--- config.mk ---
export PLATFORM = asap7
export DESIGN_NAME = dcache_direct_mapped
export DESIGN_NICKNAME = d
export VERILOG_FILES = /design/src/rtl/dcache_pkg.sv /design/src/rtl/dcache_line_array.sv /design/src/rtl/dcache_direct_mapped.sv
export SDC_FILE = /design/constraint.sdc
export NUM_CORES = 1
export LEC_CHECK = 0
export ABC_AREA = 0
export BUFFER_PORTS_ARGS = -buffer_cell BUFx2_ASAP7_75t_R
export CELL_PAD_IN_SITES_DETAIL_PLACEMENT = 0
export CELL_PAD_IN_SITES_GLOBAL_PLACEMENT = 1
export CORE_UTILIZATION = 50
export CORNER = TC
export CTS_BUF_LIST = BUFx4_ASAP7_75t_R
export DETAILED_ROUTE_END_ITERATION = 16
export PLACE_DENSITY_LB_ADDON = 0.15
export SKIP_CTS_REPAIR_TIMING = 1
export SLEW_MARGIN = 20
export SYNTH_ARGS = -nofsm -noshare
export SYNTH_HDL_FRONTEND = slang
export SYNTH_SLANG_ARGS = --single-unit
--- constraint.sdc ---
# times in ps, capacitances in fF
create_clock -name clk_i -period 535 [get_ports clk_i]
set_input_delay 26.75 -clock clk_i [delete_from_list [all_inputs] [get_ports clk_i]]
set_output_delay 26.75 -clock clk_i [all_outputs]
set_load 1 [all_outputs]
--- src/rtl/dcache_pkg.sv ---
// Shared types for the direct-mapped data cache: FSM states and the line record.
// Line tag field is sized for the smallest legal index (SETS=2) so any legal SETS fits.
package dcache_pkg;

  localparam int unsigned DC_ADDR_W    = 32;
  localparam int unsigned DC_DATA_W    = 32;
  localparam int unsigned DC_SETS      = 8;
  localparam int unsigned DC_TAG_MAX_W = DC_ADDR_W - 3;

  typedef enum logic [1:0] {
    ST_IDLE,
    ST_REFILL,
    ST_WRITE,
    ST_RESP
  } dc_state_e;

  typedef struct packed {
    logic                    valid;
    logic [DC_TAG_MAX_W-1:0] tag;
    logic [DC_DATA_W-1:0]    data;
  } dc_line_t;

endpackage

--- src/rtl/dcache_line_array.sv ---
// Tag/data/valid storage: asynchronous read, one synchronous write port,
// valid bits cleared by the asynchronous reset (tag/data are never reset).
module dcache_line_array
  import dcache_pkg::*;
#(
  parameter int unsigned SETS  = DC_SETS,
  parameter int unsigned IDX_W = $clog2(SETS)
) (
  input  logic             i_clk,
  input  logic             i_rst_n,
  input  logic [IDX_W-1:0] i_ridx,
  output dc_line_t         o_rline,
  input  logic             i_we,
  input  logic [IDX_W-1:0] i_widx,
  input  dc_line_t         i_wline
);

  logic [SETS-1:0]         r_valid;
  logic [DC_TAG_MAX_W-1:0] r_tag  [SETS];
  logic [DC_DATA_W-1:0]    r_data [SETS];

  always_ff @(posedge i_clk or negedge i_rst_n) begin
    if (!i_rst_n) begin
      r_valid <= '0;
    end else if (i_we) begin
      r_valid[i_widx] <= i_wline.valid;
    end
  end

  always_ff @(posedge i_clk) begin
    if (i_we) begin
      r_tag[i_widx]  <= i_wline.tag;
      r_data[i_widx] <= i_wline.data;
    end
  end

  always_comb begin
    o_rline       = '0;
    o_rline.valid = r_valid[i_ridx];
    o_rline.tag   = r_tag[i_ridx];
    o_rline.data  = r_data[i_ridx];
  end

endmodule

--- src/rtl/dcache_direct_mapped.sv ---
// Direct-mapped, one-word-line, write-through/no-write-allocate data cache.
// Optional hit/miss counters are built when DCACHE_STATS_EN is defined.
module dcache_direct_mapped
  import dcache_pkg::*;
#(
  parameter int unsigned ADDR_W = DC_ADDR_W,
  parameter int unsigned DATA_W = DC_DATA_W,
  parameter int unsigned SETS   = DC_SETS
) (
  input  logic              clk_i,
  input  logic              rst_ni,
  input  logic              req_i,
  input  logic              we_i,
  input  logic [ADDR_W-1:0] addr_i,
  input  logic [DATA_W-1:0] wdata_i,
  output logic [DATA_W-1:0] rdata_o,
  output logic              ready_o,
  output logic              mem_req_o,
  output logic              mem_we_o,
  output logic [ADDR_W-1:0] mem_addr_o,
  output logic [DATA_W-1:0] mem_wdata_o,
  input  logic              mem_ack_i,
  input  logic [DATA_W-1:0] mem_rdata_i
`ifdef DCACHE_STATS_EN
  ,
  output logic [31:0]       hit_cnt_o,
  output logic [31:0]       miss_cnt_o
`endif
);

  localparam int unsigned IDX_W = $clog2(SETS);

  dc_state_e         r_state;
  logic              r_mem_req;
  logic              r_mem_we;
  logic [ADDR_W-1:0] r_mem_addr;
  logic [DATA_W-1:0] r_mem_wdata;

  logic [IDX_W-1:0]        w_idx;
  logic [DC_TAG_MAX_W-1:0] w_tag;
  logic [ADDR_W-1:0]       w_word_addr;
  dc_line_t                w_rline;
  dc_line_t                w_wline;
  logic                    w_line_we;
  logic                    w_hit;
  logic                    w_ready;
  logic                    w_unused_addr;

  assign w_idx         = addr_i[IDX_W+1:2];
  assign w_tag         = DC_TAG_MAX_W'(addr_i[ADDR_W-1:IDX_W+2]);
  assign w_word_addr   = {addr_i[ADDR_W-1:2], 2'b00};
  assign w_unused_addr = &{1'b0, addr_i[1:0]};
  assign w_hit         = w_rline.valid && (w_rline.tag == w_tag);

  dcache_line_array #(
    .SETS  (SETS),
    .IDX_W (IDX_W)
  ) u_lines (
    .i_clk   (clk_i),
    .i_rst_n (rst_ni),
    .i_ridx  (w_idx),
    .o_rline (w_rline),
    .i_we    (w_line_we),
    .i_widx  (w_idx),
    .i_wline (w_wline)
  );

  // Refill always allocates; a store only touches the line when it already hits.
  always_comb begin
    w_line_we     = mem_ack_i && ((r_state == ST_REFILL) || ((r_state == ST_WRITE) && w_hit));
    w_wline       = '0;
    w_wline.valid = 1'b1;
    w_wline.tag   = w_tag;
    w_wline.data  = (r_state == ST_REFILL) ? mem_rdata_i : wdata_i;
  end

  always_ff @(posedge clk_i or negedge rst_ni) begin
    if (!rst_ni) begin
      r_state     <= ST_IDLE;
      r_mem_req   <= 1'b0;
      r_mem_we    <= 1'b0;
      r_mem_addr  <= '0;
      r_mem_wdata <= '0;
    end else begin
      case (r_state)
        ST_IDLE: begin
          if (req_i && we_i) begin
            r_state     <= ST_WRITE;
            r_mem_req   <= 1'b1;
            r_mem_we    <= 1'b1;
            r_mem_addr  <= w_word_addr;
            r_mem_wdata <= wdata_i;
          end else if (req_i && !w_hit) begin
            r_state    <= ST_REFILL;
            r_mem_req  <= 1'b1;
            r_mem_we   <= 1'b0;
            r_mem_addr <= w_word_addr;
          end
        end
        ST_REFILL, ST_WRITE: begin
          if (mem_ack_i) begin
            r_state   <= ST_RESP;
            r_mem_req <= 1'b0;
            r_mem_we  <= 1'b0;
          end
        end
        ST_RESP: r_state <= ST_IDLE;
        default: r_state <= ST_IDLE;
      endcase
    end
  end

  assign w_ready     = (r_state == ST_RESP) ||
                       ((r_state == ST_IDLE) && req_i && !we_i && w_hit);
  assign ready_o     = w_ready;
  assign rdata_o     = (w_ready && !we_i) ? w_rline.data : '0;
  assign mem_req_o   = r_mem_req;
  assign mem_we_o    = r_mem_we;
  assign mem_addr_o  = r_mem_addr;
  assign mem_wdata_o = r_mem_wdata;

`ifdef DCACHE_STATS_EN
  logic        w_cnt_hit;
  logic        w_cnt_miss;
  logic [31:0] r_hit_cnt;
  logic [31:0] r_miss_cnt;

  // Reads count at ready (hit in IDLE, miss in RESP); writes count in RESP by line state.
  assign w_cnt_hit  = w_ready && (we_i ? w_hit : (r_state == ST_IDLE));
  assign w_cnt_miss = w_ready && !w_cnt_hit;

  always_ff @(posedge clk_i or negedge rst_ni) begin
    if (!rst_ni) begin
      r_hit_cnt  <= '0;
      r_miss_cnt <= '0;
    end else begin
      if (w_cnt_hit)  r_hit_cnt  <= r_hit_cnt + 32'd1;
      if (w_cnt_miss) r_miss_cnt <= r_miss_cnt + 32'd1;
    end
  end

  assign hit_cnt_o  = r_hit_cnt;
  assign miss_cnt_o = r_miss_cnt;
`endif

endmodule
==> results of run 1 <==
## report_power, final
group	internal [µW]	total, µW	switching [µW]
clock	502	961	459
sequential	2280	2700	424
combinational	1010	2060	1050
## worst max-delay path, delay by kind of cell (launching register included)
family / cells / cell delay (ps)
AO/OA/AOI/OAI: 4 / 135
buffers and inverters: 3 / 69
flip-flops: 1 / 62
AND/OR/NAND/NOR: 5 / 165
## how the worst min path moves through the flow
stage                                       to  slack [ps]  depth (start not counted)
2_1_floorplan       mem_addr_o[10]$_DFFE_PN0P_           6                          0
3_3_place_gp    u_lines.r_tag[5][15]$_DFFE_PP_          53                          1
3_5_place_dp        mem_addr_o[16]$_DFFE_PN0P_          53                          1
4_1_cts             mem_addr_o[16]$_DFFE_PN0P_         -75                          1
5_1_grt        u_lines.r_data[2][30]$_DFFE_PP_       -0.05                          6
6_report       u_lines.r_data[7][16]$_DFFE_PP_          10                          6
## per-stage QoR
stage                     setup slack [ps]  hold WS (ps)  TNS [ps]   util
after floorplan                       73.3          5.59         0      -
after global placement                14.0          53.0         0  0.528
after detailed placement              12.9          53.2         0  0.528
after CTS                            -75.3         -74.7     -2289  0.547
after global routing                 -61.4       -0.0459     -1895  0.579
final                                -40.7          9.96     -1231  0.579
## registers in the layout, summed over array words and instances, names as in the netlist
| register | count |
|---|---|
| mem_addr_o | 30 |
| mem_req_o | 1 |
| mem_wdata_o | 32 |
| mem_we_o | 1 |
| r_state | 2 |
| u_lines.r_data | 256 |
| u_lines.r_tag | 216 |
| u_lines.r_valid | 8 |
## final cells by class
| class | instances | area, µm² |
|---|---|---|
| Multi-Input combinational cell | 1748 | 221 |
| Fill cell | 4118 | 353 |
| Timing Repair Buffer | 704 | 59.8 |
| Tie cell | 76 | 3.32 |
| Clock inverter | 16 | 1.01 |
| Tap cell | 268 | 7.81 |
| Clock buffer | 150 | 15.3 |
| Sequential cell | 546 | 166 |
| Inverter | 262 | 11.6 |
## logic make-up after synthesis
group	Yosys count	synth area share
flops	546	0.391
xor+xnor	30	0.0114
buf+inv	566	0.0864
compound gates	1123	0.384
other cells	2	0.000207
simple gates	595	0.127
## layout by cell type, fill, tap and decap left out, types with 3 or more instances in the layout
cell type	count
AND2x2	256
AND3x1	72
AND4x1	4
AND5x1	4
AO211x2	220
AO21x1	92
AO21x2	11
AO32x1	5
AOI211x1	4
AOI21x1	49
AOI22x1	258
BUFx10	6
BUFx2	504
BUFx3	117
BUFx4	150
BUFx6f	74
DFFASRHQNx1	74
DFFHQNx1	472
INVx1	258
INVx2	14
INVx3	4
NAND2x1	119
NAND3x1	3
NOR2x1	56
NOR3x1	5
OA211x2	107
OA21x2	202
OAI21x1	43
OAI22x1	128
OR2x2	4
OR3x1	13
OR4x1	50
OR5x1	5
TIEHIx1	74
XNOR2x2	15
XOR2x2	15
## layer usage
layer  GRT usage  routed length, µm
M5        0.0318                433
M6             0                  0
M3         0.300               6230
M7             0                  0
M4        0.0249                923
M2         0.292               4050
==> metrics.cfg, run 1 <==
[synth]
synth.cell_area_um2=423
netlist_top_cells_area=DFFHQNx1 (33%), AO211x2 (12%), AOI22x1 (8.9%)
most_frequently_used_cell_type_in_the_post_synthesis_netlist=DFFHQNx1
postSynthRegisterBits=546
synth_area_per_cell_um2=0.148
ys_top_cells_by_count=DFFHQNx1 (472), INVx1 (259), AOI22x1 (258)
postSynth.asyncResetShare=0.136
synth-warning-count=1
synth.distinct_cells=41
synth.largest_area_cell=DFFHQNx1
yosysSeqAreaShare=0.391
mapped_cells=2862
ys_dominant_reg_cell=DFFHQNx1
synth.top_cell.area_share=0.325

[clock_network]
cts_tree=done
numCtsBuffers=97
htree_depth=3
clkTransAtPathRegs_ps=20
cts.root.buffer_cell=BUFx4
maximum_clock_path_buffer_count=3
clock_latency_ps=114
clock_sinks=546

[detailed_routing]
drc=0
via_per_inst=8.20
first_iter_violations=646
overall_via_count_from_detail_route=30900
drtPass1Iterations=4
postRouteWirelength_um=11600
routedWlPerCell_um=3.09
route.antenna.remaining_nets=0

[setup_path]
r2r_setup_slk_ps=20
required_ps=508
path_max_fanout=6
regToRegEndpoint=u_lines.r_tag[6][12]$_DFFE_PP_
setup.worst_path.class=register to primary output
timing.critical_path.cells=NAND2x1 -> OA211x2 -> AO21x1 -> OR2x2 -> AO222x2 -> OR5x1 -> OR5x1 -> OAI21x1 -> BUFx6f -> BUFx6f -> AND3x1 -> BUFx2
worst_setup_end_kind=primary output
r2r.worst_path.cells=15
critPathLaunchType=register
crit_arrival_ps=549
timing.critical_path.from=u_lines.r_tag[7][7]$_DFFE_PP_
crit_path_end=rdata_o[28]
worst_r2r_startpoint=u_lines.r_tag[7][7]$_DFFE_PP_
cpMaxStageDelayCell=DFFHQNx1
critPathMaxStageDelay_ps=62

[min_path]
worst_hold_path_type=input pin to register
hold_start=mem_rdata_i[16]

[die]
num_rows=107
die_x_um=31.1
io_pins=200
fp.dieArea_um2=967
core-area_um2=839
floorplan.initialDensity=0.504
die_height_um=31.1

[status]
violations_in_the_final_reports=negative setup slack
status=finished, violations left

[timing]
final-setup-viol-count=33
timing.final.max_slew_violations=0
max_slew_margin=0.150
layout_worst_path_cycle_share=1.08
max_clock_freq_mhz=1740
clock_skew_ps=9.89
rsz0062_at_grt=yes
hold_viol=0
setup_slack_ps=-40.7
timing_worst_slew_pin_value_ps=272
finalWorstPathRequiredPeriod_ps=576

[cells_and_area]
layout.cells.non_filler=3770
areaGrowthSynthToFinish_pct=14.8
antenna_cells=0
finish.instance_area_um2=486
fin_nets=3536
final_layout_size_suffix_gt1_frac=0.488

[place]
detailed_place_hpwl_um=6950
dp_cells=3261
place.gp.congestion=0.569
dpl_cell_area_um2=443
placement.io_buffers=195

[global_routing]
grt_start_max_net_pins=129
grt_remaining_overflow=0
global_route_wire_length_before_repair_um=16100
grtUsageTotal=0.134
first_global_vias=26800

[power]
report.power.total_uw=5720
leakagePower_uw=0.415
power_density_nw_per_um2=11800
vdd_ir_drop_max_mv=4.63

[job]
maxCapViolCount=0

Note: power is estimated with default switching activity, not from simulation.
==> inputs of run 2 (changes only) <==
clock period = 600 ps   (was 535 ps; I/O delays follow)
==> run 2 against run 1 <==
  * The run now ends clean
  * Flip-flop and latch count unchanged
  * Largest power group unchanged
  * Highest routed layer is now M7
  * Cell count shrank 1.9%
  * Non-clock buffer count decreased by 79
  * Routed wire length is 2.0% lower
  * Critical path depth unchanged
==> metrics.cfg, run 2 (same netlist as run 1, synthesis figures left out) <==
[cells_and_area]
most_common_library_cell_in_the_layout_ignoring_fill_and_taps=BUFx2
antenna_cells=0  ; unchanged
top_register=u_lines.r_data
largest_register_ff_count=256  ; unchanged
fin_nets=3457  ; -2.2%
areaGrowthSynthToFinish_pct=12.8
layout.cells.non_filler=3699  ; -1.9%
mostFrequentLayoutCells=BUFx2 (484), DFFHQNx1 (472), INVx1 (258), AOI22x1 (258), AND2x2 (256)
finish.instance_area_um2=478  ; -1.7%
final_core_utilization=0.569  ; -0.00985
final_layout_size_suffix_gt1_frac=0.477  ; -0.0118

[die]
io_pins=200  ; unchanged
die_x_um=31.1  ; unchanged
die_height_um=31.1  ; unchanged
core-area_um2=839  ; unchanged
num_rows=107  ; unchanged
fp.dieArea_um2=967  ; unchanged
floorplan.initialDensity=0.504  ; unchanged

[setup_path]
critPathLaunchType=register
required_ps=570  ; +62 ps
critPathMaxStageDelay_ps=60  ; -2 ps
regToRegEndpoint=u_lines.r_tag[0][3]$_DFFE_PP_
path_max_fanout=8  ; +2
worst_setup_end_kind=primary output
r2r_setup_slk_ps=72  ; +52 ps
cpMostUsedCell=OR5x1
setup.worst_path.class=register to primary output
cpMaxStageDelayCell=DFFHQNx1
crit_arrival_ps=568  ; +19 ps
timing.critical_path.cells=NAND2x1 -> OA211x2 -> AO21x2 -> OA21x2 -> OR5x1 -> OR5x1 -> OR5x1 -> OAI21x1 -> BUFx6f -> BUFx4f -> AND3x1 -> BUFx2
timing.critical_path.from=u_lines.r_tag[7][5]$_DFFE_PP_
worst_r2r_startpoint=u_lines.r_tag[7][5]$_DFFE_PP_
crit_path_end=rdata_o[11]
r2r.worst_path.cells=13  ; -2

[global_routing]
grtUsageTotal=0.132  ; -0.00224
grt_start_max_net_pins=80  ; -38%
grt_remaining_overflow=0  ; unchanged
global_route_wire_length_before_repair_um=15900  ; -1.3%
first_global_vias=26700  ; -0.61%

[job]
maxCapViolCount=0  ; unchanged

[place]
placement.io_buffers=195  ; unchanged
place.gp.congestion=0.569  ; about the same
dp_cells=3208  ; -1.6%
detailed_place_hpwl_um=6630  ; -4.7%
dpl_cell_area_um2=437  ; -1.4%

[clock_network]
numCtsBuffers=97  ; unchanged
cts.root.buffer_cell=BUFx4
clock_sinks=546  ; unchanged
htree_depth=3  ; unchanged
clock_latency_ps=114  ; about the same
maximum_clock_path_buffer_count=3  ; unchanged
clkTransAtPathRegs_ps=18  ; -2 ps
cts_tree=done

[power]
vdd_ir_drop_max_mv=3.57  ; -23%
leakagePower_uw=0.400  ; -3.6%
power_density_nw_per_um2=10600  ; -10%

[timing]
clock_skew_ps=9.95  ; +0.0524 ps
final-setup-viol-count=0  ; -100%
finalWorstPathRequiredPeriod_ps=598
timing_worst_slew_pin_value_ps=260  ; -11.6 ps
max_clock_freq_mhz=1670
layout_worst_path_cycle_share=0.996
timing.final.max_slew_violations=0  ; unchanged
rsz0062_at_grt=yes
timing.setup.tns_ps=0  ; +1231 ps
hold_viol=0  ; unchanged
worst_hold_slack_ps=10.1  ; +0.112 ps
max_slew_margin=0.187  ; +0.0362

[detailed_routing]
via_per_inst=8.28  ; +0.96%
postRouteWirelength_um=11400  ; -2.0%
drtPass1Iterations=5  ; +1
overall_via_count_from_detail_route=30600  ; -0.94%
routedWlPerCell_um=3.09  ; about the same
first_iter_violations=632  ; -2.2%
drc=0  ; unchanged
route.antenna.remaining_nets=0  ; unchanged

[status]
status=completed

[min_path]
worst_hold_path_type=input pin to register

run 2: cell types whose count changed in the layout (fill, tap and decap cells not counted), sizes merged:
cell	change
BUF	-85
INV	+14
run 2: worst min-delay path by stage:
stage / start / end / cells past startpoint
2_1_floorplan: rst_ni / mem_addr_o[10]$_DFFE_PN0P_ / 0
3_3_place_gp: u_lines.r_tag[3][15]$_DFFE_PP_ / u_lines.r_tag[3][15]$_DFFE_PP_ / 1
6_report: mem_rdata_i[9] / u_lines.r_data[1][9]$_DFFE_PP_ / 6
4_1_cts: wdata_i[14] / mem_wdata_o[14]$_DFFE_PN0P_ / 2
5_1_grt: mem_rdata_i[2] / u_lines.r_data[7][2]$_DFFE_PP_ / 6
3_5_place_dp: u_lines.r_tag[1][11]$_DFFE_PP_ / u_lines.r_tag[1][11]$_DFFE_PP_ / 1
run 2: where the power goes:
part | total [µW] | internal (µW) | switching [µW]
clock network | 853 | 436 | 417
registers | 2400 | 2030 | 375
logic | 1780 | 856 | 928
total | 5040 | 3320 | 1720
run 2: cell type report:
cell class	instances	area (µm²)
Inverter	262	11.6
Tap cell	268	7.81
Multi-Input combinational cell	1748	221
Fill cell	4160	362
Clock inverter	30	1.81
Tie cell	76	3.32
Clock buffer	144	14.7
Sequential cell	546	166
Timing Repair Buffer	625	51.6
run 2: per-layer routing:
layer / vias up / GRT usage / routed length [µm]
M1: 11100 / - / -
M2: 17500 / 0.287 / 4090
M3: 1713 / 0.295 / 6060
M4: 346 / 0.0272 / 853
M5: 4 / 0.0286 / 402
M6: 4 / 0 / 0
M7: - / 0 / 10
run 2: through the flow:
stage / power, µW / worst slack, ps
6_report: 5040 / 2.17
5_1_grt: 5200 / -18.5
4_1_cts: 4940 / -14.0
3_5_place_dp: 4120 / 22.4
3_3_place_gp: 4090 / 21.5
2_1_floorplan: 3820 / 132
run 2: worst max-delay path: cells and delay by family (launching register included):
kind            cells  cell delay (ps)
compound gates      4              123
buf+inv             3               74
flops               1               60
simple gates        5              190
==> inputs of run 3 (changes only) <==
CORE_ASPECT_RATIO = 1.2   (was not set)
==> run 3 against run 2 <==
  * The run now ends with negative setup slack unresolved
  * Cell count about the same
  * Power rose by 0.93%
  * Flip-flop and latch count did not move
  * Clock power rose by 3.3%
  * First-iteration DRC count is 10% lower
  * Die area about the same
  * Global-route usage is 0.27 points higher
  * Combinational power about the same
  * Sequential power about the same
  * Critical path type is now input pin to primary output
  * Largest power group unchanged
  * Highest routed layer is now M5
==> metrics.cfg, run 3 (same netlist as run 1, synthesis figures left out) <==
[status]
status=finished, violations left
violations_in_the_final_reports=negative setup slack

[die]
die_x_um=28.6  ; -8.2%
fp.dieArea_um2=968  ; about the same
floorplan.initialDensity=0.506  ; +0.00104
die_height_um=33.9  ; +8.9%
num_rows=117  ; +9.3%
core-area_um2=838  ; -0.21%
io_pins=200  ; unchanged

[cells_and_area]
top_register=u_lines.r_data
mostFrequentLayoutCells=DFFHQNx1 (472), BUFx2 (465), INVx1 (258), AOI22x1 (258), AND2x2 (256)
final_layout_size_suffix_gt1_frac=0.474  ; -0.00282
most_common_library_cell_in_the_layout_ignoring_fill_and_taps=DFFHQNx1
fin_nets=3434  ; -0.67%
largest_register_ff_count=256  ; unchanged
areaGrowthSynthToFinish_pct=12.9  ; about the same
finish.instance_area_um2=478  ; about the same
antenna_cells=0  ; unchanged
layout.filler_cells=4135  ; -0.60%

[timing]
clock_skew_ps=11.2  ; +1.24 ps
finalWorstPathRequiredPeriod_ps=605  ; +7.59 ps
layout_worst_path_cycle_share=1.01  ; +0.0127
setup_slack_ps=-5.42  ; -7.59 ps
hold_viol=0  ; unchanged
timing_worst_slew_pin_value_ps=274  ; +14.2 ps
rsz0062_at_grt=yes
timing.final.max_slew_violations=0  ; unchanged
final-setup-viol-count=17  ; +17
max_slew_margin=0.142  ; -0.0445
max_clock_freq_mhz=1650  ; -1.3%

[job]
maxCapViolCount=0  ; unchanged

[detailed_routing]
route.antenna.remaining_nets=0  ; unchanged
routed_length_on_m4_um=923  ; +8.2%
overall_via_count_from_detail_route=30700  ; +0.052%
postRouteWirelength_um=11700  ; +2.1%
first_iter_violations=568  ; -10%
drtPass1Iterations=4  ; -1
drt-m2-wl_um=4110  ; +0.44%
routedWlPerCell_um=3.15  ; +2.2%
routed-wl-m3_um=6180  ; +2.0%
via_per_inst=8.29  ; about the same
drc=0  ; unchanged

[power]
power_switching_uw=1730  ; +0.33%
power_frac_clock=0.173  ; +0.004
vdd_ir_drop_max_mv=3.75  ; +5.3%
power.switching_fraction=0.339  ; -0.00203
internal_power_uw=3360  ; +1.2%
report.power.total_uw=5090  ; +0.93%
power_density_nw_per_um2=10600  ; +0.84%
leakagePower_uw=0.401  ; +0.21%
seq_power_share=0.473  ; -0.004
combPwrFrac=0.354  ; about the same

[global_routing]
first_global_vias=26600  ; -0.27%
grt_start_max_net_pins=105  ; +31%
grtUsageTotal=0.135  ; +0.00267
global_route_wire_length_before_repair_um=16200  ; +1.8%
grt_remaining_overflow=0  ; unchanged

[clock_network]
cts_tree=done
maximum_clock_path_buffer_count=3  ; unchanged
clock_latency_ps=115  ; about the same
numCtsBuffers=98  ; +1.0%
clock_sinks=546  ; unchanged
htree_depth=3  ; unchanged
clkTransAtPathRegs_ps=18  ; about the same
cts.root.buffer_cell=BUFx4

[setup_path]
critPathLaunchType=input pin
crit_arrival_ps=575  ; +8 ps
worst_setup_end_kind=primary output
required_ps=570  ; about the same
setup.worst_path.class=input pin to primary output
r2r_setup_slk_ps=48  ; -24 ps
path_max_fanout=104  ; +96

[place]
place.gp.congestion=0.564  ; -0.91%
dp_worst_setup_slack_ps=21.3  ; -1.16 ps
dpl_cell_area_um2=437  ; about the same
detailed_place_hpwl_um=6760  ; +1.9%
placement.io_buffers=195  ; unchanged

[min_path]
worst_hold_path_type=input pin to register

-- run 3: worst paths after layout --
check	start	endpoint	cells after the start
setup / recovery	addr_i[2]	rdata_o[30]	13
hold / removal	mem_rdata_i[0]	u_lines.r_data[2][0]$_DFFE_PP_	6
setup reg to reg	u_lines.r_tag[1][5]$_DFFE_PP_	u_lines.r_tag[7][21]$_DFFE_PP_	12
hold reg to reg	u_lines.r_tag[1][15]$_DFFE_PP_	u_lines.r_tag[1][15]$_DFFE_PP_	1
max in group asynchronous	rst_ni	mem_wdata_o[7]$_DFFE_PN0P_	6
min in group asynchronous	rst_ni	u_lines.r_valid[6]$_DFFE_PN0P_	5
-- run 3: worst max-delay path, stage by stage --
cell and delay (ps):
BUFx5 23, BUFx24 33, OA211x2 82, AO21x1 31, OA21x2 30, AO211x2 28, OR4x1 39, OR5x1 62
OAI21x1 22, BUFx6f 27, BUFx12f 25, AND3x4 29, BUFx6f 18
-- run 3: layout make-up --
cell class                      count  area [µm²]  share of cell area
Clock buffer                      155        15.8              0.0331
Clock inverter                     17        1.15             0.00241
Inverter                          262        11.6              0.0242
Multi-Input combinational cell   1748         222               0.463
Sequential cell                   546         166               0.347
Tap cell                          293        8.54              0.0179
Tie cell                           76        3.32             0.00695
Timing Repair Buffer              601        50.5               0.106
-- run 3: through the flow --
stage               TNS (ps)  cells  utilization  hold WS, ps
floorplan                  0   2936            -         8.84
global placement           0   3221        0.521         52.9
detailed placement         0   3221        0.521         53.4
CTS                     -382   3393        0.541        -68.5
global route            -533   3698        0.571        0.359
finish                 -53.3   3698        0.571         9.80
-- run 3: power groups by stage --
| stage | clock [µW] | combinational [µW] | sequential [µW] |
|---|---|---|---|
| floorplan | 0 | 1410 | 2410 |
| global placement | 0 | 1650 | 2440 |
| detailed placement | 0 | 1670 | 2450 |
| CTS | 881 | 1680 | 2410 |
| global route | 922 | 1890 | 2430 |
| finish | 881 | 1800 | 2410 |
-- run 3: metal layers --
metal  GRT usage  part of all wire  up-vias
M5        0.0360             0.038        0
M2         0.290              0.35    17400
M3         0.301              0.53     1842
M1             -                 -    11000
M6             0                 0        0
M4        0.0258             0.079      327
M7             0                 0        -
